Note: the PDK is modified. The flow below ran on IHP SG13G2 with a modified .lib file, in which the cells' delays, pin capacitances and power were randomly rescaled. The results are therefore not those of the original IHP SG13G2. The other PDK files (.lef, .gds, wire RC) are unchanged.

[config.mk]
export PLATFORM = ihp-sg13g2
export DESIGN_NAME = ema_envelope
export DESIGN_NICKNAME = d
export VERILOG_FILES = /design/src/rtl/agc_pkg.sv /design/src/rtl/ema_settle_ctr.sv /design/src/rtl/ema_envelope.sv
export SDC_FILE = /design/constraint.sdc
export NUM_CORES = 1
export LEC_CHECK = 0
export ABC_AREA = 1
export BUFFER_PORTS_ARGS = -buffer_cell sg13g2_buf_2
export CORE_MARGIN = 24
export CORE_UTILIZATION = 65
export DETAILED_ROUTE_END_ITERATION = 8
export LIB_FILES = /design/modified/sg13g2_stdcell_typ_1p20V_25C.lib
export PLACE_DENSITY = 0.93
export SETUP_SLACK_MARGIN = 0.02
export SYNTH_ARGS = -nofsm -noshare
export SYNTH_HDL_FRONTEND = slang
export SYNTH_HIERARCHICAL = 1
export SYNTH_SLANG_ARGS = --single-unit
[constraint.sdc]
create_clock -name clk -period 7.3 [get_ports clk]
set_input_delay 1.46 -clock clk [delete_from_list [all_inputs] [get_ports clk]]
set_output_delay 1.46 -clock clk [all_outputs]
set_load 0.01 [all_outputs]
[src/rtl/agc_pkg.sv]
// Shared AGC definitions: envelope FSM states, default widths and the
// accumulator width helper used by the EMA envelope follower.
package agc_pkg;

    typedef enum logic [1:0] {
        ST_SEED   = 2'd0,
        ST_SETTLE = 2'd1,
        ST_TRACK  = 2'd2
    } ema_state_e;

    localparam int W_MAG       = 27;
    localparam int ALPHA_SHIFT = 4;

    // Accumulator holds envelope * 2^s, so it needs s extra integer bits.
    function automatic int ema_acc_width(input int w, input int s);
        return w + s;
    endfunction

endpackage

[src/rtl/ema_settle_ctr.sv]
// Saturating up-counter with synchronous clear. at_last_o flags that the
// next increment will land on the terminal count SETTLE_LEN.
module ema_settle_ctr #(
    parameter int SETTLE_LEN = 64,
    parameter int CW         = $clog2(SETTLE_LEN + 1)
) (
    input  logic clk,
    input  logic rst,
    input  logic clr_i,
    input  logic inc_i,
    output logic at_last_o
);

    logic [CW-1:0] count_q;
    logic [CW-1:0] count_d;

    // Next count: clear wins, otherwise step up until the terminal count.
    always_comb begin
        count_d = count_q;
        if (clr_i) begin
            count_d = '0;
        end else if (inc_i && (count_q != CW'(SETTLE_LEN))) begin
            count_d = count_q + CW'(1);
        end
    end

    // Count register.
    always_ff @(posedge clk) begin
        if (rst) begin
            count_q <= '0;
        end else begin
            count_q <= count_d;
        end
    end

    assign at_last_o = (count_q == CW'(SETTLE_LEN - 1));

endmodule

[src/rtl/ema_envelope.sv]
// Exponential-moving-average envelope follower for the AGC path.
// Smooths an unsigned magnitude stream with coefficient 2^-ALPHA_SHIFT and
// flags when SETTLE_LEN updates have followed the seed sample.
// Optional build macro EMA_ROUND_EN: round-half-up with output saturation
// on env_o instead of plain truncation (accumulator unchanged).
//
// Handshake: valid_i marks a new mag_i sample, there is no backpressure;
// valid_o pulses for one cycle, one cycle after each accepted sample, and
// env_o holds its value between pulses.
module ema_envelope
    import agc_pkg::*;
#(
    parameter int W_IN        = W_MAG,
    parameter int ALPHA_SHIFT = agc_pkg::ALPHA_SHIFT,
    parameter int SETTLE_LEN  = 64
) (
    input  logic            clk,
    input  logic            rst,
    input  logic            clear_i,
    input  logic            valid_i,
    input  logic [W_IN-1:0] mag_i,
    output logic            valid_o,
    output logic [W_IN-1:0] env_o,
    output logic            settled_o
);

    localparam int AW = ema_acc_width(W_IN, ALPHA_SHIFT);

    ema_state_e      state_q, state_d;
    logic [AW-1:0]   acc_q, acc_d;
    logic [W_IN-1:0] env_q, env_d;
    logic            valid_q, valid_d;
    logic            settled_q, settled_d;

    logic [AW-1:0]   mag_ext;
    logic [AW-1:0]   acc_nx;
    logic [W_IN-1:0] env_nx;
    logic            ctr_clr;
    logic            ctr_inc;
    logic            ctr_at_last;

    ema_settle_ctr #(
        .SETTLE_LEN (SETTLE_LEN)
    ) u_settle_ctr (
        .clk       (clk),
        .rst       (rst),
        .clr_i     (ctr_clr),
        .inc_i     (ctr_inc),
        .at_last_o (ctr_at_last)
    );

    // Candidate accumulator value: seed loads the scaled sample, otherwise
    // the EMA update (bounded, so it never overflows AW bits).
    always_comb begin
        mag_ext = AW'(mag_i);
        if (state_q == ST_SEED) begin
            acc_nx = mag_ext << ALPHA_SHIFT;
        end else begin
            acc_nx = acc_q - (acc_q >> ALPHA_SHIFT) + mag_ext;
        end
    end

`ifdef EMA_ROUND_EN
    localparam logic [AW:0] HALF = (AW + 1)'(1) << (ALPHA_SHIFT - 1);
    logic [AW:0]   rnd_sum;
    logic [W_IN:0] rnd_sh;

    // Envelope from the candidate: round half up, saturate at full scale.
    always_comb begin
        rnd_sum = {1'b0, acc_nx} + HALF;
        rnd_sh  = (W_IN + 1)'(rnd_sum >> ALPHA_SHIFT);
        if (rnd_sh[W_IN]) begin
            env_nx = '1;
        end else begin
            env_nx = rnd_sh[W_IN-1:0];
        end
    end
`else
    // Envelope from the candidate: plain truncation.
    always_comb begin
        env_nx = W_IN'(acc_nx >> ALPHA_SHIFT);
    end
`endif

    // FSM next state and datapath register loads; clear beats a sample.
    always_comb begin
        state_d   = state_q;
        acc_d     = acc_q;
        env_d     = env_q;
        valid_d   = 1'b0;
        settled_d = settled_q;
        ctr_clr   = 1'b0;
        ctr_inc   = 1'b0;
        if (clear_i) begin
            state_d   = ST_SEED;
            acc_d     = '0;
            env_d     = '0;
            settled_d = 1'b0;
            ctr_clr   = 1'b1;
        end else if (valid_i) begin
            valid_d = 1'b1;
            acc_d   = acc_nx;
            env_d   = env_nx;
            case (state_q)
                ST_SEED: begin
                    ctr_clr = 1'b1;
                    state_d = ST_SETTLE;
                end
                ST_SETTLE: begin
                    ctr_inc = 1'b1;
                    if (ctr_at_last) begin
                        state_d   = ST_TRACK;
                        settled_d = 1'b1;
                    end
                end
                ST_TRACK: begin
                    ctr_inc = 1'b1;
                end
                default: begin
                    state_d = ST_SEED;
                end
            endcase
        end
    end

    // State and output registers.
    always_ff @(posedge clk) begin
        if (rst) begin
            state_q   <= ST_SEED;
            acc_q     <= '0;
            env_q     <= '0;
            valid_q   <= 1'b0;
            settled_q <= 1'b0;
        end else begin
            state_q   <= state_d;
            acc_q     <= acc_d;
            env_q     <= env_d;
            valid_q   <= valid_d;
            settled_q <= settled_d;
        end
    end

    assign valid_o   = valid_q;
    assign env_o     = env_q;
    assign settled_o = settled_q;

endmodule

[ihp-sg13g2_excerpts/config.mk]
# From ihp-sg13g2/config.mk (excerpt)
# A value set with ?= is a default, which the design's own settings replace.
export DONT_USE_CELLS += \
sg13g2_lgcp_1 \
sg13g2_sighold \
sg13g2_slgcp_1 \
sg13g2_dfrbp_2
export MIN_ROUTING_LAYER    ?= Metal2
export MAX_ROUTING_LAYER    ?= Metal5
[ihp-sg13g2_excerpts/tech.lef]
# From ihp-sg13g2/lef/sg13g2_tech.lef (excerpt)
LAYER Metal2
  TYPE ROUTING ;
  DIRECTION VERTICAL ;
  PITCH 0.48 ;
  WIDTH 0.20 ;
END Metal2
LAYER Metal3
  TYPE ROUTING ;
  DIRECTION HORIZONTAL ;
  PITCH 0.42 ;
  WIDTH 0.20 ;
END Metal3
LAYER Metal4
  TYPE ROUTING ;
  DIRECTION VERTICAL ;
  PITCH 0.48 ;
  WIDTH 0.20 ;
END Metal4
LAYER Metal5
  TYPE ROUTING ;
  DIRECTION HORIZONTAL ;
  PITCH 0.42 ;
  WIDTH 0.20 ;
END Metal5
# From ihp-sg13g2/lef/sg13g2_stdcell.lef (excerpt)
SITE CoreSite
  CLASS CORE ;
  SIZE 0.48 BY 3.78 ;
END CoreSite
[ihp-sg13g2_excerpts/setRC.tcl]
# From ihp-sg13g2/setRC.tcl (excerpt)
# Resistance in kohm and capacitance in pF, per um of wire. Final timing uses extracted values instead.
set_layer_rc -layer Metal2 -resistance 2.53519E-03 -capacitance 1.69121E-04
set_layer_rc -layer Metal3 -resistance 1.54329E-03 -capacitance 1.82832E-04
set_layer_rc -layer Metal4 -resistance 6.31424E-04 -capacitance 1.66454E-04
set_layer_rc -layer Metal5 -resistance 6.84051E-04 -capacitance 8.57431E-05
set_wire_rc -signal -resistance 2.07259E-03 -capacitance 1.73072E-04
set_wire_rc -clock -resistance 2.48603E-03 -capacitance 1.44812E-04
[ihp-sg13g2_excerpts/modified/cells.lib]
/* Modified .lib (not the original IHP SG13G2 values) */
/* An excerpt, not the whole library; the values are the modified ones that the flow read. It holds,
   for a selection of cell families, the type with the most instances after synthesis of run 1. It
   also covers part of the worst setup path after layout of run 1. Some of that path's arcs have
   their delay table, with only the index points near the path's slews and loads. Where several
   tables fit an arc's edges, the slowest sets its delay; tables that set no delay on this path are
   left out. The other tables are samples, cut to their first index points. Other cells, attributes
   and tables are omitted. */
/* /design/modified/sg13g2_stdcell_typ_1p20V_25C.lib (modified) */
library (sg13g2_stdcell_typ_1p20V_25C) {
  delay_model : table_lookup;
  capacitive_load_unit (1,pf);
  leakage_power_unit : "1pW";
  time_unit : "1ns";
  voltage_unit : "1V";
  nom_voltage : 1.2;
  power_lut_template (POWER_7x7ds1) {
    variable_1 : input_transition_time;
    variable_2 : total_output_net_capacitance;
  }
  lu_table_template (TIMING_DELAY_7x7ds1) {
    variable_1 : input_net_transition;
    variable_2 : total_output_net_capacitance;
  }
  power_lut_template (passive_POWER_7x1ds1) {
    variable_1 : input_transition_time;
  }
  cell (sg13g2_a221oi_1) {
    area : 14.5152;
    cell_leakage_power : 124.706;
    pin (Y) {
      direction : "output";
      function : "!((A1*A2)+(B1*B2)+C1)";
      timing () {
        related_pin : "A1";
        timing_sense : negative_unate;
        timing_type : combinational;
        cell_rise (TIMING_DELAY_7x7ds1) {
          index_1 ("0.0186, 0.0966");
          index_2 ("0.001, 0.0234");
          values ( \
            "0.12708, 0.365746", \
            "0.160813, 0.401982" \
          );
        }
      }
    }
    pin (A1) {
      direction : "input";
      capacitance : 0.0024919;
    }
    pin (A2) {
      direction : "input";
      capacitance : 0.00252207;
    }
    pin (B1) {
      direction : "input";
      capacitance : 0.00245661;
    }
    pin (B2) {
      direction : "input";
      capacitance : 0.0025373;
    }
    pin (C1) {
      direction : "input";
      capacitance : 0.00239896;
    }
  }
  cell (sg13g2_and2_1) {
    area : 9.072;
    cell_leakage_power : 111.464;
    pin (X) {
      direction : "output";
      function : "(A*B)";
      timing () {
        related_pin : "A";
        timing_sense : positive_unate;
        timing_type : combinational;
        cell_rise (TIMING_DELAY_7x7ds1) {
          index_1 ("0.0186, 0.0966, 0.174");
          index_2 ("0.001, 0.0234");
          values ( \
            "0.0815459, 0.166151", \
            "0.121139, 0.206941", \
            "0.147122, 0.23394" \
          );
        }
      }
    }
    pin (A) {
      direction : "input";
      capacitance : 0.00266969;
    }
    pin (B) {
      direction : "input";
      capacitance : 0.00266293;
    }
  }
  cell (sg13g2_buf_1) {
    area : 7.2576;
    cell_leakage_power : 122.452;
    pin (X) {
      direction : "output";
      function : "A";
    }
    pin (A) {
      direction : "input";
      capacitance : 0.00210495;
    }
  }
  cell (sg13g2_buf_2) {
    area : 9.072;
    pin (X) {
      direction : "output";
      function : "A";
      timing () {
        related_pin : "A";
        timing_sense : positive_unate;
        timing_type : combinational;
        cell_fall (TIMING_DELAY_7x7ds1) {
          index_1 ("0.0186, 0.0966");
          index_2 ("0.001, 0.0468");
          values ( \
            "0.066542, 0.133599", \
            "0.106088, 0.174562" \
          );
        }
      }
    }
    pin (A) {
      direction : "input";
      capacitance : 0.00243591;
    }
  }
  cell (sg13g2_dfrbpq_1) {
    area : 48.9888;
    cell_leakage_power : 479.885;
    pin (Q) {
      direction : "output";
      function : "IQ";
      timing () {
        related_pin : "CLK";
        timing_sense : non_unate;
        timing_type : rising_edge;
        cell_rise (TIMING_DELAY_7x7ds1) {
          index_1 ("0.0186, 0.0966, 0.174");
          index_2 ("0.001, 0.0234, 0.039");
          values ( \
            "0.157875, 0.223772, 0.267521", \
            "0.195822, 0.262299, 0.306165", \
            "0.221748, 0.288102, 0.331958" \
          );
        }
      }
    }
    pin (CLK) {
      direction : "input";
      capacitance : 0.00224344;
      internal_power () {
        rise_power (passive_POWER_7x1ds1) {
          index_1 ("0.0186, 0.0966");
          values ( \
            "0.0115991, 0.0111935" \
          );
        }
      }
    }
    pin (D) {
      direction : "input";
      capacitance : 0.00114989;
    }
    pin (RESET_B) {
      direction : "input";
      capacitance : 0.00412019;
    }
    ff (IQ,IQN) {
      clear : "RESET_B'";
      clocked_on : "CLK";
      next_state : "D";
    }
  }
  cell (sg13g2_inv_1) {
    area : 5.4432;
    cell_leakage_power : 80.0141;
    pin (Y) {
      direction : "output";
      function : "!(A)";
      timing () {
        related_pin : "A";
        timing_sense : negative_unate;
        timing_type : combinational;
        cell_rise (TIMING_DELAY_7x7ds1) {
          index_1 ("0.0186, 0.0966");
          index_2 ("0.001, 0.0234");
          values ( \
            "0.0248833, 0.102725", \
            "0.0481984, 0.154129" \
          );
        }
      }
    }
    pin (A) {
      direction : "input";
      capacitance : 0.00324022;
    }
  }
  cell (sg13g2_nand2_1) {
    area : 7.2576;
    cell_leakage_power : 64.9965;
    pin (Y) {
      direction : "output";
      function : "!(A*B)";
      timing () {
        related_pin : "A";
        timing_sense : negative_unate;
        timing_type : combinational;
        cell_rise (TIMING_DELAY_7x7ds1) {
          index_1 ("0.0186, 0.0966, 0.174");
          index_2 ("0.001, 0.0234, 0.039");
          values ( \
            "0.0302149, 0.115524, 0.173028", \
            "0.0581284, 0.172252, 0.231807", \
            "0.0720585, 0.2172, 0.283867" \
          );
        }
      }
    }
    pin (A) {
      direction : "input";
      capacitance : 0.00279935;
    }
    pin (B) {
      direction : "input";
      capacitance : 0.00288878;
    }
  }
  cell (sg13g2_nor2_1) {
    area : 7.2576;
    cell_leakage_power : 104.484;
    pin (Y) {
      direction : "output";
      function : "!(A+B)";
      internal_power () {
        related_pin : "B";
        rise_power (POWER_7x7ds1) {
          index_1 ("0.0186, 0.0966, 0.174");
          index_2 ("0.001, 0.0234, 0.039");
          values ( \
            "0.00184645, 0.0021918, 0.00219388", \
            "0.00177749, 0.00198243, 0.00201179", \
            "0.00190487, 0.00196415, 0.00197988" \
          );
        }
      }
    }
    pin (A) {
      direction : "input";
      capacitance : 0.00240214;
    }
    pin (B) {
      direction : "input";
      capacitance : 0.00230606;
    }
  }
  cell (sg13g2_nor2b_1) {
    area : 9.072;
    pin (Y) {
      direction : "output";
      function : "!(A+!B_N)";
      timing () {
        related_pin : "A";
        timing_sense : negative_unate;
        timing_type : combinational;
        cell_fall (TIMING_DELAY_7x7ds1) {
          index_1 ("0.0186, 0.0966, 0.174");
          index_2 ("0.001, 0.0234, 0.039");
          values ( \
            "0.0225208, 0.0759239, 0.111457", \
            "0.0443716, 0.123382, 0.162001", \
            "0.0561157, 0.158775, 0.204118" \
          );
        }
      }
    }
    pin (A) {
      direction : "input";
      capacitance : 0.00230955;
    }
    pin (B_N) {
      direction : "input";
      capacitance : 0.00179008;
    }
  }
  cell (sg13g2_nor2b_2) {
    area : 12.7008;
    pin (Y) {
      direction : "output";
      function : "!(A+!B_N)";
      timing () {
        related_pin : "A";
        timing_sense : negative_unate;
        timing_type : combinational;
        cell_rise (TIMING_DELAY_7x7ds1) {
          index_1 ("0.0186, 0.0966");
          index_2 ("0.001, 0.0468");
          values ( \
            "0.0316436, 0.171926", \
            "0.0528445, 0.20831" \
          );
        }
        cell_fall (TIMING_DELAY_7x7ds1) {
          index_1 ("0.0186, 0.0966");
          index_2 ("0.001, 0.0468");
          values ( \
            "0.0206538, 0.0784983", \
            "0.0404744, 0.126084" \
          );
        }
      }
    }
    pin (A) {
      direction : "input";
      capacitance : 0.0044806;
    }
    pin (B_N) {
      direction : "input";
      capacitance : 0.00211757;
    }
  }
  cell (sg13g2_nor3_1) {
    area : 9.072;
    pin (Y) {
      direction : "output";
      function : "!(A+B+C)";
      timing () {
        related_pin : "C";
        timing_sense : negative_unate;
        timing_type : combinational;
        cell_fall (TIMING_DELAY_7x7ds1) {
          index_1 ("0.0966, 0.174, 0.3294");
          index_2 ("0.001, 0.0234, 0.039");
          values ( \
            "0.0488461, 0.123026, 0.160347", \
            "0.0616046, 0.158401, 0.202233", \
            "0.0774542, 0.211047, 0.267673" \
          );
        }
      }
    }
    pin (A) {
      direction : "input";
      capacitance : 0.00237867;
    }
    pin (B) {
      direction : "input";
      capacitance : 0.00238759;
    }
    pin (C) {
      direction : "input";
      capacitance : 0.00229002;
    }
  }
  cell (sg13g2_nor3_2) {
    area : 16.3296;
    pin (Y) {
      direction : "output";
      function : "!(A+B+C)";
      timing () {
        related_pin : "B";
        timing_sense : negative_unate;
        timing_type : combinational;
        cell_rise (TIMING_DELAY_7x7ds1) {
          index_1 ("0.0186, 0.0966, 0.174");
          index_2 ("0.001, 0.0468, 0.078");
          values ( \
            "0.0666384, 0.277477, 0.418844", \
            "0.0919209, 0.307443, 0.449368", \
            "0.106919, 0.334415, 0.476612" \
          );
        }
      }
    }
    pin (A) {
      direction : "input";
      capacitance : 0.00455016;
    }
    pin (B) {
      direction : "input";
      capacitance : 0.00454392;
    }
    pin (C) {
      direction : "input";
      capacitance : 0.00440176;
    }
  }
  cell (sg13g2_o21ai_1) {
    area : 9.072;
    cell_leakage_power : 107.644;
    pin (Y) {
      direction : "output";
      function : "!((A1+A2)*B1)";
      timing () {
        related_pin : "A1";
        timing_sense : negative_unate;
        timing_type : combinational;
        cell_rise (TIMING_DELAY_7x7ds1) {
          index_1 ("0.0186, 0.0966");
          index_2 ("0.001, 0.0234, 0.039");
          values ( \
            "0.070852, 0.237045, 0.350843", \
            "0.101069, 0.271394, 0.385492" \
          );
        }
      }
    }
    pin (A1) {
      direction : "input";
      capacitance : 0.00320297;
    }
    pin (A2) {
      direction : "input";
      capacitance : 0.00317357;
    }
    pin (B1) {
      direction : "input";
      capacitance : 0.00304915;
    }
  }
  cell (sg13g2_or2_1) {
    area : 9.072;
    cell_leakage_power : 170.045;
    pin (X) {
      direction : "output";
      function : "(A+B)";
      timing () {
        related_pin : "A";
        timing_sense : positive_unate;
        timing_type : combinational;
        cell_rise (TIMING_DELAY_7x7ds1) {
          index_1 ("0.0186, 0.0966");
          index_2 ("0.001, 0.0234");
          values ( \
            "0.049039, 0.106437", \
            "0.0813714, 0.139224" \
          );
        }
      }
    }
    pin (A) {
      direction : "input";
      capacitance : 0.00246875;
    }
    pin (B) {
      direction : "input";
      capacitance : 0.00229712;
    }
  }
  cell (sg13g2_tiehi) {
    area : 7.2576;
    cell_leakage_power : 63.8727;
    pin (L_HI) {
      direction : "output";
      function : "1";
    }
  }
  cell (sg13g2_xnor2_1) {
    area : 14.5152;
    cell_leakage_power : 241.511;
    pin (Y) {
      direction : "output";
      function : "!(A^B)";
      internal_power () {
        related_pin : "B";
        rise_power (POWER_7x7ds1) {
          index_1 ("0.0186, 0.0966");
          index_2 ("0.001, 0.0234");
          values ( \
            "0.00930695, 0.00926827", \
            "0.00891244, 0.00909689" \
          );
        }
      }
    }
    pin (A) {
      direction : "input";
      capacitance : 0.00489096;
    }
    pin (B) {
      direction : "input";
      capacitance : 0.00442683;
    }
  }
  cell (sg13g2_xor2_1) {
    area : 14.5152;
    pin (X) {
      direction : "output";
      function : "(A^B)";
      timing () {
        related_pin : "B";
        timing_sense : positive_unate;
        timing_type : combinational;
        when : "!A";
        cell_rise (TIMING_DELAY_7x7ds1) {
          index_1 ("0.0966, 0.174, 0.3294");
          index_2 ("0.001, 0.0234");
          values ( \
            "0.113608, 0.253415", \
            "0.136391, 0.276278", \
            "0.170027, 0.310258" \
          );
        }
      }
    }
    pin (A) {
      direction : "input";
      capacitance : 0.00499838;
    }
    pin (B) {
      direction : "input";
      capacitance : 0.00446798;
    }
  }
}
Results with the modified .lib:
* The excerpt's cells in the synthesized netlist of run 1
** Cells by type
- nor2_1 :: count 133, area of all instances 965.3 µm²
- xnor2_1 :: count 69, area of all instances 1001.5 µm²
- inv_1 :: count 68, area of all instances 370.1 µm²
- nand2_1 :: count 63, area of all instances 457.2 µm²
- dfrbpq_1 :: count 42, area of all instances 2057.5 µm²
- o21ai_1 :: count 41, area of all instances 372.0 µm²
- nor2b_1 :: count 38, area of all instances 344.7 µm²
- buf_1 :: count 36, area of all instances 261.3 µm²
- a221oi_1 :: count 23, area of all instances 333.8 µm²
- nor2b_2 :: count 22, area of all instances 279.4 µm²
- xor2_1 :: count 12, area of all instances 174.2 µm²
- and2_1 :: count 9, area of all instances 81.6 µm²
- nor3_1 :: count 9, area of all instances 81.6 µm²
- nor3_2 :: count 7, area of all instances 114.3 µm²
- or2_1 :: count 2, area of all instances 18.1 µm²
- tiehi :: count 2, area of all instances 14.5 µm²
- types not in the excerpt (10) :: count 63, area of all instances 720.1 µm²
- all cells :: count 639, area of all instances 7647.5 µm²

* Worst setup path after layout of run 1, arc by arc
With extracted wires. A load is pins plus wire; the timer also models wire resistance, so a delay can differ from the table's value at that load.
** Start of the path
- Path kind :: in2reg
- Input arrival :: 1.4600 ns
** Arc by arc
- buf_2 :: arc A to X, transitions fall to fall, input wire delay 0.0000 ns, slew at the input 0.0001 ns, output load 0.0110 pF, arc delay 0.0716 ns
- xnor2_1 :: arc B to Y, transitions fall to rise, input wire delay 0.0001 ns, slew at the input 0.0311 ns, output load 0.0086 pF, arc delay 0.1039 ns
- xor2_1 :: arc B to X, transitions rise to rise, input wire delay 0.0001 ns, slew at the input 0.1154 ns, output load 0.0088 pF, arc delay 0.1679 ns
- xor2_1 :: arc A to X, transitions rise to rise, input wire delay 0.0000 ns, slew at the input 0.1094 ns, output load 0.0092 pF, arc delay 0.1726 ns
- nor2b_2 :: arc B_N to Y, transitions rise to rise, input wire delay 0.0001 ns, slew at the input 0.1117 ns, output load 0.0062 pF, arc delay 0.1410 ns
- nor2b_2 :: arc A to Y, transitions rise to fall, input wire delay 0.0001 ns, slew at the input 0.0545 ns, output load 0.0179 pF, arc delay 0.0557 ns
- nor3_2 :: arc C to Y, transitions fall to rise, input wire delay 0.0002 ns, slew at the input 0.0455 ns, output load 0.0056 pF, arc delay 0.0775 ns
- nor2b_2 :: arc A to Y, transitions rise to fall, input wire delay 0.0000 ns, slew at the input 0.0781 ns, output load 0.0110 pF, arc delay 0.0530 ns
- nor2b_2 :: arc A to Y, transitions fall to rise, input wire delay 0.0001 ns, slew at the input 0.0356 ns, output load 0.0128 pF, arc delay 0.0733 ns
- nor2b_2 :: arc A to Y, transitions rise to fall, input wire delay 0.0001 ns, slew at the input 0.0724 ns, output load 0.0126 pF, arc delay 0.0537 ns
- nor3_2 :: arc C to Y, transitions fall to rise, input wire delay 0.0002 ns, slew at the input 0.0375 ns, output load 0.0061 pF, arc delay 0.0776 ns
- nor2b_2 :: arc A to Y, transitions rise to fall, input wire delay 0.0001 ns, slew at the input 0.0828 ns, output load 0.0167 pF, arc delay 0.0646 ns
- (+11 left out)
- nor2b_2 :: arc A to Y, transitions rise to fall, input wire delay 0.0001 ns, slew at the input 0.0692 ns, output load 0.0118 pF, arc delay 0.0514 ns
- nor2b_2 :: arc A to Y, transitions fall to rise, input wire delay 0.0001 ns, slew at the input 0.0362 ns, output load 0.0072 pF, arc delay 0.0559 ns
- nor2b_2 :: arc A to Y, transitions rise to fall, input wire delay 0.0001 ns, slew at the input 0.0505 ns, output load 0.0079 pF, arc delay 0.0392 ns
- nor2b_1 :: arc A to Y, transitions fall to rise, input wire delay 0.0001 ns, slew at the input 0.0306 ns, output load 0.0058 pF, arc delay 0.0696 ns
- nor2b_2 :: arc A to Y, transitions rise to fall, input wire delay 0.0000 ns, slew at the input 0.0677 ns, output load 0.0119 pF, arc delay 0.0509 ns
- nor2b_2 :: arc A to Y, transitions fall to rise, input wire delay 0.0001 ns, slew at the input 0.0362 ns, output load 0.0056 pF, arc delay 0.0509 ns
- nor2b_2 :: arc A to Y, transitions rise to fall, input wire delay 0.0000 ns, slew at the input 0.0445 ns, output load 0.0105 pF, arc delay 0.0411 ns
- nor3_2 :: arc C to Y, transitions fall to rise, input wire delay 0.0001 ns, slew at the input 0.0344 ns, output load 0.0096 pF, arc delay 0.0930 ns
- nor3_1 :: arc C to Y, transitions rise to fall, input wire delay 0.0001 ns, slew at the input 0.1026 ns, output load 0.0059 pF, arc delay 0.0663 ns
- nor3_2 :: arc B to Y, transitions fall to rise, input wire delay 0.0000 ns, slew at the input 0.0581 ns, output load 0.0052 pF, arc delay 0.0988 ns
- nor2b_1 :: arc A to Y, transitions rise to fall, input wire delay 0.0001 ns, slew at the input 0.0820 ns, output load 0.0032 pF, arc delay 0.0475 ns
- nor2b_1 :: arc A to Y, transitions fall to rise, input wire delay 0.0000 ns, slew at the input 0.0302 ns, output load 0.0039 pF, arc delay 0.0580 ns
** At the end point
- Data arrival time :: 3.9124 ns
- Data required time :: 7.4218 ns
- Setup slack :: 3.5094 ns

Results with the modified .lib:
==> results of run 1 <==
-- cell usage in the layout, fill, tap and decap left out, drive strengths merged --
| cell | n |
|---|---|
| a221oi | 23 |
| inv | 71 |
| buf | 87 |
| nand2b | 5 |
| dfrbpq | 42 |
| and2 | 9 |
| a21oi | 17 |
| nor3 | 16 |
| nand2 | 65 |
| a22oi | 5 |
| xor2 | 12 |
| nor2 | 154 |
| nor2b | 60 |
| nand3 | 3 |
| tiehi | 42 |
| xnor2 | 69 |
| o21ai | 41 |
| or2 | 2 |
-- synth_stat cells (all sizes together) --
library cell    n  area (um^2)
inv            71          392
nand2          65          479
nand2b          5         45.4
o21ai          41          372
a221oi         23          334
nor3           16          196
a21oi          17          165
dfrbpq         42         2060
nor2          154         1190
and2            9         81.6
tiehi           2         14.5
nand3           3         27.2
nor2b          60          624
xor2           12          174
buf            43          417
xnor2          69         1000
or2             2         18.1
a22oi           5         54.2
-- final cells by class --
type	instances	area share [%]
Clock buffer	15	2.22
Multi-Input combinational cell	481	57.2
Tie cell	42	3.66
Timing Repair Buffer	72	7.55
Sequential cell	42	24.7
Inverter	71	4.70
-- power breakdown --
part | switching [mW] | internal, mW
sequential | 0.00625 | 0.335
combinational | 0.0980 | 0.0916
clock | 0.0490 | 0.0783
-- worst min-delay path by stage --
stage | from | endpoint | slack (ns) | cells past startpoint
CTS | u_settle_ctr/count_q[2] | u_settle_ctr/count_q[2] | 0.33 | 2
global placement | settled_o | settled_o | 0.29 | 2
finish | u_settle_ctr/count_q[2] | u_settle_ctr/count_q[2] | 0.32 | 2
floorplan | u_settle_ctr/count_q[3] | u_settle_ctr/count_q[3] | 0.29 | 2
global route | u_settle_ctr/count_q[6] | u_settle_ctr/count_q[6] | 0.35 | 2
detailed placement | u_settle_ctr/count_q[3] | u_settle_ctr/count_q[3] | 0.31 | 2
-- flip-flops by register name, indices dropped and copies added (netlist names) --
name                  flops
acc_q                    31
state_q                   2
u_settle_ctr/count_q      7
settled_o                 1
valid_o                   1
-- per-layer routing --
metal	up-vias	track usage (%)	wire length, um
Metal3	192	12.0	5950
Metal5	-	0	26
Metal2	1782	23.2	7870
Metal1	2141	-	-
Metal4	4	0.246	950
-- worst min-delay path, cell delays in order (launching register included) --
cell,delay (ns)
dfrbpq_1,0.19
nor2_1,0.06
nor3_1,0.04
-- stage by stage --
stage / setup slack [ns] / instances / util [%]
2_1_floorplan: 3.65 / 679 / -
3_3_place_gp: 3.44 / 708 / 71.3
3_5_place_dp: 3.29 / 708 / 71.3
4_1_cts: 3.55 / 723 / 72.9
5_1_grt: 3.27 / 723 / 72.9
6_report: 3.51 / 723 / 72.9
-- cell families after synthesis --
family	Yosys count
buffers and inverters	114
DFF	42
other	2
xor gates and xnor gates	81
and+or+nand+nor	314
AOI/OAI and AO/OA	86
==> flow_metrics.tcl, run 1 <==
set metrics [dict create \
    outcome "complete, no violations" \
    die_w_um 156 \
    slew_headroom_pct 86.2 \
    max_stage_delay_ns 0.17 \
    slew_viol_final 0 \
    power.total_uw 658 \
    r2r.worst_path.cells 34 \
    fp.dieH_um 156 \
    setup.worst_path.end "acc_q[29]" \
    muxShareOfSynthArea_pct 0 \
    cts_setup_buffers 0 \
    r2r_end "acc_q[29]" \
    grt_pass1_wl_um 24300 \
    dp_hpwl_um 12300 \
    insertion_delay_ns 0.24 \
    avgViaCountPerCell 5.70 \
    cts_tree "done" \
    final_cell_area_um2 8340 \
    routed_wl_um 14800 \
    n_tap_cell 0 \
    yosysSeqAreaShare_pct 26.9 \
    r2r_setup_slack_ns 4.47 \
    areaGrowthSynthToFinish_pct 8.99 \
    start_kind "input pin" \
    yosys_warnings 4 \
    critical_path_class "in -> reg" \
    cts.repair.resized 0 \
    core_um2 11400 \
    drtIter0Drc 356 \
    ir_worst_vdd_v 0.000931 \
    hold_class "reg -> reg" \
    drt_first_pass_iters 5 \
    synth-simple-area-share_pct 34.9 \
    drv_fanout 0 \
    io_buffer_count 59 \
    grt_pass1_vias 3952 \
    crit_path_start "mag_i[2]" \
    drive_gt1_share_pct 18.1 \
    post_drt_wl_per_cell_um 20.5 \
    globalplace.congestion 0.545 \
    remaining_drc_errors 0 \
    register_area_um2 2060 \
    synthCells 639 \
    placed_area_um2 8150 \
    cpMaxStageDelayCell "xor2_1" \
    endpoint_kind "flip-flop" \
    max_freq_mhz 264 \
    htreeDepth 3 \
    min_period_ns 3.79 \
    syn_avg_cell_area_um2 12.0 \
    yosysUniqueCellTypes 26 \
    crit_arrival_ns 3.91 \
    postCtsHoldBufs 0 \
    fin_skew_ns 0.00709 \
    vias 4119 \
    cts_made_buffers 9 \
    fin_crit_sh_pct 51.9 \
    overflow 0 \
    crit_cells 35 \
    diodes 0 \
    cp.required_ns 7.42 \
    rows 28 \
    cpMostUsedCell "nor2b_2" \
    tightest_slew_ns 0.346 \
    grt_max_degree 9 \
    power.density_nw_per_um2 78.9 \
    die_area_um2 24500 \
    fillers 582 \
    io_pins 60 \
    cts_sinks 42 \
    setup_tns_ns 0 \
    cts.path.max_buffers 2 \
    nets 750 \
    synth-compound-area-share_pct 12.1 \
    crit_buf_inv 1 \
    synth_seq_cells 42 \
    ant_nets 0 \
    rr_startpoint "acc_q[6]" \
    critPathMaxFanout 4 \
    syn_area_um2 7650 \
    hold_violations 0 \
    cpLargestDelayFamily "simple AND/OR/NAND/NOR gates" \
    synth_comb_area_leader "simple AND/OR/NAND/NOR gates" \
    max-cap-violations 0 \
    finalSetupViolCount 0 \
    clk_pin_slew_worst_paths_ns 0.05 \
    fin_worst_hold_slack_ns 0.324 \
    grt_setup_unrepaired "false" \
    static-leakage-power_nw 252 \
    multi_input_area_um2 4770 \
    grt_util_all_layers_pct 8.52 \
    start_util_pct 66.9 \
    cts-root-buf "buf_4" \
    synthXorXnorAreaFrac_pct 15.4 \
    antenna_found_initial 0 \
]
(Power assumes the default switching activity.)
==> run 2: changes to the inputs <==
--- a/config.mk
+++ b/config.mk
@@ -8,10 +8,10 @@
 export ABC_AREA = 1
 export BUFFER_PORTS_ARGS = -buffer_cell sg13g2_buf_2
 export CORE_MARGIN = 24
-export CORE_UTILIZATION = 65
+export CORE_UTILIZATION = 55
 export DETAILED_ROUTE_END_ITERATION = 8
 export LIB_FILES = /design/modified/sg13g2_stdcell_typ_1p20V_25C.lib
-export PLACE_DENSITY = 0.93
+export PLACE_DENSITY = 0.84
 export SETUP_SLACK_MARGIN = 0.02
 export SYNTH_ARGS = -nofsm -noshare
 export SYNTH_HDL_FRONTEND = slang
==> constraint.sdc (replaced) <==
create_clock -name clk -period 3.4 [get_ports clk]
set_input_delay 0.68 -clock clk [delete_from_list [all_inputs] [get_ports clk]]
set_output_delay 0.68 -clock clk [all_outputs]
set_load 0.01 [all_outputs]
Results with the modified .lib:
==> flow_metrics.tcl, run 2 (synthesis results as in run 1) <==
set metrics [dict create \
    htreeDepth 3 \
    cts_setup_buffers 0 \
    die_w_um 166 \
    cts_tree "done" \
    fin_skew_ns 0.00608 \
    start_util_pct 57.3 \
    drv_fanout 0 \
    cts_sinks 42 \
    power.density_nw_per_um2 170 \
    max-cap-violations 0 \
    worstHoldStart "settled_o" \
    insertion_delay_ns 0.25 \
    diodes 0 \
    register_area_um2 2060 \
    max_freq_mhz 324 \
    critical_path_class "in -> reg" \
    tightest_slew_ns 0.387 \
    cp.required_ns 3.53 \
    largest_reg_flops 31 \
    power.total_mw 1.42 \
    antenna_found_initial 0 \
    drtIter0Drc 333 \
    multi_input_area_um2 4770 \
    io_buffer_count 59 \
    hold_class "reg -> reg" \
    fillers 762 \
    p_comb_share_pct 28.5 \
    slew_viol_final 0 \
    cpMostUsedCell "nor2b_2" \
    hold_violations 0 \
    grt_max_degree 9 \
    cts-root-buf "buf_4" \
    grt_util_all_layers_pct 7.32 \
    clk_pin_slew_worst_paths_ns 0.05 \
    start_kind "input pin" \
    crit_arrival_ns 3.22 \
    p_clk_share_pct 20.0 \
    final_cell_mix "133 x nor2_1, 69 x xnor2_1, 68 x inv_1, 65 x buf_2, 63 x nand2_1" \
    die_area_um2 27500 \
    drt_first_pass_iters 4 \
    dp_hpwl_um 12300 \
    min_period_ns 3.08 \
    static-leakage-power_nw 376 \
    postCtsHoldBufs 0 \
    largest_register "acc_q" \
    grt_setup_unrepaired "false" \
    ant_nets 0 \
    io_pins 60 \
    p_int_mw 1.08 \
    rr_startpoint "acc_q[6]" \
    remaining_drc_errors 0 \
    cts.repair.resized 0 \
    slew_headroom_pct 84.6 \
    grt_pass1_vias 3964 \
    finalSetupViolCount 0 \
    fp.dieH_um 166 \
    cpMaxStageDelayCell "xor2_1" \
    switching_power_uw 336 \
    nets 751 \
    swShare_pct 23.7 \
    avgViaCountPerCell 5.45 \
    fin_crit_sh_pct 90.6 \
    power_frac_seq_pct 51.5 \
    setup_tns_ns 0 \
    cts.path.max_buffers 2 \
    globalplace.congestion 0.485 \
    outcome "complete, no violations" \
    fin_worst_hold_slack_ns 0.307 \
    areaGrowthSynthToFinish_pct 9.09 \
    endpoint_kind "flip-flop" \
    core_um2 13300 \
    rows 30 \
    drive_gt1_share_pct 18.1 \
    critPathMaxFanout 4 \
    vias 3948 \
    n_tap_cell 0 \
    ir_worst_vdd_v 0.00380 \
    grt_pass1_wl_um 24300 \
    max_stage_delay_ns 0.17 \
    routed_wl_um 14900 \
    final_common_cell "nor2_1" \
    overflow 0 \
    crit_path_start "mag_i[1]" \
    post_drt_wl_per_cell_um 20.6 \
    cts_made_buffers 9 \
    top_regs "acc_q x31, u_settle_ctr/count_q x7, state_q x2" \
]
-- run 2: cell type report --
type	instances	share of cell area, %
multi-input combinational	481	57.1
clock buffer	15	2.22
sequential	42	24.7
timing repair buffer	73	7.63
inverter	71	4.70
tie	42	3.65
-- run 2: final timing paths --
| check | endpoint | slack [ns] | cells past startpoint |
|---|---|---|---|
| worst max register to register | acc_q[29] | 0.49 | 34 |
| worst min register to register | settled_o | 0.31 | 2 |
| worst min-delay path | settled_o | 0.31 | 2 |
| worst max-delay path | acc_q[29] | 0.32 | 36 |
-- run 2: critical path, delay by kind of cell --
family	cells	cell delay, ns
AND/OR/NAND/NOR	33	2.20
XOR/XNOR	2	0.30
buffers and inverters	1	0.07
-- run 2: metal layers --
| metal | wire length (um) | share of wire (%) | GRT usage, % | vias up |
|---|---|---|---|---|
| Metal5 | 0 | 0 | 0 | - |
| Metal4 | 769 | 5.2 | 0.335 | 0 |
| Metal3 | 6260 | 42 | 10.7 | 127 |
| Metal2 | 7880 | 53 | 19.2 | 1682 |
| Metal1 | - | - | - | 2139 |
-- run 2: per-stage QoR --
stage               cells  worst slack (ns)  cell area [um^2]  utilization, %
CTS                   724             0.377              8340            62.6
floorplan             679             0.530              7940               -
global placement      709             0.311              8160            61.2
finish                724             0.318              8340            62.6
detailed placement    709             0.113              8160            61.2
global route          724            0.0281              8340            62.6
-- run 2: power groups by stage --
| stage | logic [mW] | registers [mW] | clock network (mW) |
|---|---|---|---|
| after floorplan | 0.324 | 0.736 | 0 |
| after global placement | 0.385 | 0.741 | 0 |
| after detailed placement | 0.398 | 0.741 | 0 |
| after CTS | 0.402 | 0.731 | 0.293 |
| after global routing | 0.448 | 0.732 | 0.316 |
| final | 0.405 | 0.731 | 0.283 |
==> run 3: changes to the inputs <==
--- a/config.mk
+++ b/config.mk
@@ -5,13 +5,13 @@
 export SDC_FILE = /design/constraint.sdc
 export NUM_CORES = 1
 export LEC_CHECK = 0
-export ABC_AREA = 1
+export ABC_AREA = 0
 export BUFFER_PORTS_ARGS = -buffer_cell sg13g2_buf_2
 export CORE_MARGIN = 24
-export CORE_UTILIZATION = 55
+export CORE_UTILIZATION = 57
 export DETAILED_ROUTE_END_ITERATION = 8
 export LIB_FILES = /design/modified/sg13g2_stdcell_typ_1p20V_25C.lib
-export PLACE_DENSITY = 0.84
+export PLACE_DENSITY = 0.85
 export SETUP_SLACK_MARGIN = 0.02
 export SYNTH_ARGS = -nofsm -noshare
 export SYNTH_HDL_FRONTEND = slang
Results with the modified .lib:
==> flow_metrics.tcl, run 3 <==
set metrics [dict create \
    outcome "complete, no violations" \
    grt_setup_unrepaired "false" \
    largest_register "acc_q" \
    yosysUniqueCellTypes 38 \
    yosysMostFrequentCell "o21ai_1" \
    cts.path.max_buffers 2 \
    cts_sinks 42 \
    grt_util_all_layers_pct 8.68 \
    grt_pass1_wl_um 36200 \
    crit_path_start "mag_i[21]" \
    yosys.area.top_type "dfrbpq_1" \
    final_common_cell "o21ai_1" \
    fp.dieH_um 186 \
    fin_skew_ns 0.0100 \
    fin_worst_hold_slack_ns 0.313 \
    worst_slack_ns 0.282 \
    fillers 1065 \
    power.density_nw_per_um2 148 \
    nets 999 \
    swShare_pct 28.5 \
    htreeDepth 3 \
    hold_class "reg -> reg" \
    drive_gt1_share_pct 9.36 \
    endpoint_kind "flip-flop" \
    core_um2 18200 \
    crit_cells 14 \
    ys.flop_type "dfrbpq_1" \
    finalSetupViolCount 0 \
    die_area_um2 34600 \
    slew_viol_final 0 \
    p_comb_share_pct 37.4 \
    setup_tns_ns 0 \
    fin_crit_sh_pct 91.7 \
    rows 35 \
    cts_tree "done" \
    drtIter0Drc 437 \
    post_drt_wl_per_cell_um 22.6 \
    grt_pass1_vias 6090 \
    critical_path_class "in -> reg" \
    critPathMaxFanout 7 \
    final_cell_area_um2 11100 \
    use_metal3_pct 14.2 \
    vias 6203 \
    yosysTopAreaCellShare_pct 19.0 \
    rr_startpoint "acc_q[4]" \
    min_period_ns 3.12 \
    setup.worst_path.end "acc_q[27]" \
    r2r.worst_path.cells 14 \
    n_tap_cell 0 \
    max_stage_delay_ns 0.47 \
    r2r_end "acc_q[27]" \
    synth_seq_cells 42 \
    max-cap-violations 0 \
    cpLargestDelayFamily "simple AND/OR/NAND/NOR gates" \
    diodes 0 \
    cp.required_ns 3.51 \
    routed_wl_um 22000 \
    yosysSeqAreaShare_pct 19.0 \
    cpMostUsedCell "a221oi_1" \
    switching_power_uw 466 \
    synth_commonest_cells "88 x o21ai_1, 85 x nand2_1, 84 x nor2_1" \
    largest_reg_flops 31 \
    areaGrowthSynthToFinish_pct 2.06 \
    busiest_layer "Metal2" \
    antenna_found_initial 0 \
    remaining_drc_errors 0 \
    hold_violations 0 \
    dp_hpwl_um 17700 \
    avgViaCountPerCell 6.38 \
    slew_headroom_pct 78.6 \
    synthCells 913 \
    p_int_mw 1.17 \
    yosys_warnings 4 \
    io_pins 60 \
    drv_fanout 0 \
    crit_buf_inv 1 \
    clk_pin_slew_worst_paths_ns 0.05 \
    insertion_delay_ns 0.25 \
    cpMaxStageDelayCell "a221oi_1" \
    top_regs "acc_q x31, u_settle_ctr/count_q x7, state_q x2" \
    r2r_setup_slack_ns 0.35 \
    overflow 0 \
    ant_nets 0 \
    cts-root-buf "buf_4" \
    final_cells 972 \
    tightest_slew_ns 0.536 \
    syn_area_um2 10800 \
    crit_arrival_ns 3.22 \
    drt_first_pass_iters 5 \
    p_clk_share_pct 17.7 \
    placed_area_um2 10900 \
    dpl_worst_slack_ns 0.0188 \
    grtUsagemetal4_pct 0.144 \
    globalplace.congestion 0.488 \
    grt_use_metal2_pct 21.1 \
    syn_avg_cell_area_um2 11.9 \
    power.total_mw 1.64 \
    grt_max_degree 9 \
    register_area_um2 2060 \
    start_kind "input pin" \
    start_util_pct 59.5 \
    synthTopCellsByArea "dfrbpq_1 19%, xnor2_1 9.1%, o21ai_1 7.4%" \
    io_buffer_count 59 \
    die_w_um 186 \
    postLayoutCoreUtil_pct 60.7 \
    static-leakage-power_nw 518 \
    multi_input_area_um2 7380 \
    max_freq_mhz 321 \
    ir_worst_vdd_v 0.00281 \
    final_cell_mix "88 x o21ai_1, 85 x nand2_1, 84 x nor2_1, 74 x a21oi_1, 68 x xnor2_1" \
    dp_cells 956 \
    power_frac_seq_pct 44.9 \
    cts_made_buffers 9 \
    worstPathCellList "buf_2 > xnor2_1 > xnor2_1 > o21ai_1 > a221oi_1 > nor4_2 > and2_1 > and2_1 > and4_1 > or3_1 > a221oi_1 > or4_1 > nand3_1 > a221oi_1" \
]
run 3: cell count changes after synthesis, moves of 27 or more:
cell     before  now
a21oi_1      15   74
nor2_1      133   84
o21ai_1      41   88
buf_1        36   67
inv_1        68   39
a21o_1        0   27
run 3: metal layers:
metal | share of wire (%) | vias to the layer above | routed length (um)
Metal1 | - | 3207 | -
Metal2 | 50 | 2810 | 11000
Metal3 | 46 | 181 | 10100
Metal4 | 3.9 | 5 | 858
Metal5 | 0.22 | - | 49
run 3: layout make-up:
cell class / instances / area share, %
timing repair buffer: 112 / 8.31
multi-input combinational: 721 / 66.7
clock buffer: 15 / 1.67
sequential: 42 / 18.6
tie: 42 / 2.75
inverter: 40 / 2.02
run 3: worst reg2reg max path, delay by kind of cell, from the launching register on:
family | cells | stage delay, ns
compound gates | 4 | 0.87
simple gates | 9 | 1.66
buf+inv | 1 | 0.19
flops | 1 | 0.19
run 3: kinds of logic after synthesis:
logic type | after synthesis | share of synthesized area (%)
DFF | 42 | 19.0
and+or+nand+nor | 378 | 31.2
muxes | 8 | 1.34
xor gates and xnor gates | 90 | 12.0
buffers and inverters | 148 | 12.9
other | 2 | 0.134
AOI/OAI and AO/OA | 245 | 23.4
run 3: how the worst min path moves through the flow:
stage	start	to	slack (ns)	cells past startpoint
after global routing	settled_o	settled_o	0.34	2
final	settled_o	settled_o	0.31	2
after floorplan	u_settle_ctr/count_q[5]	u_settle_ctr/count_q[5]	0.31	2
after detailed placement	settled_o	settled_o	0.30	2
after global placement	settled_o	settled_o	0.30	2
after CTS	settled_o	settled_o	0.32	2
run 3: power groups by stage:
stage / clock, mW / sequential, mW / combinational (mW)
finish: 0.290 / 0.734 / 0.613
detailed placement: 0 / 0.745 / 0.598
CTS: 0.296 / 0.734 / 0.601
global route: 0.319 / 0.735 / 0.675
global placement: 0 / 0.744 / 0.589
floorplan: 0 / 0.733 / 0.535
run 3: what timing repair did:
item,CTS,global route
endpoints found under the hold margin,0,0
setup endpoints to repair,0,3
setup buffers,0,1
gates resized for setup,0,0
hold buffers,0,0
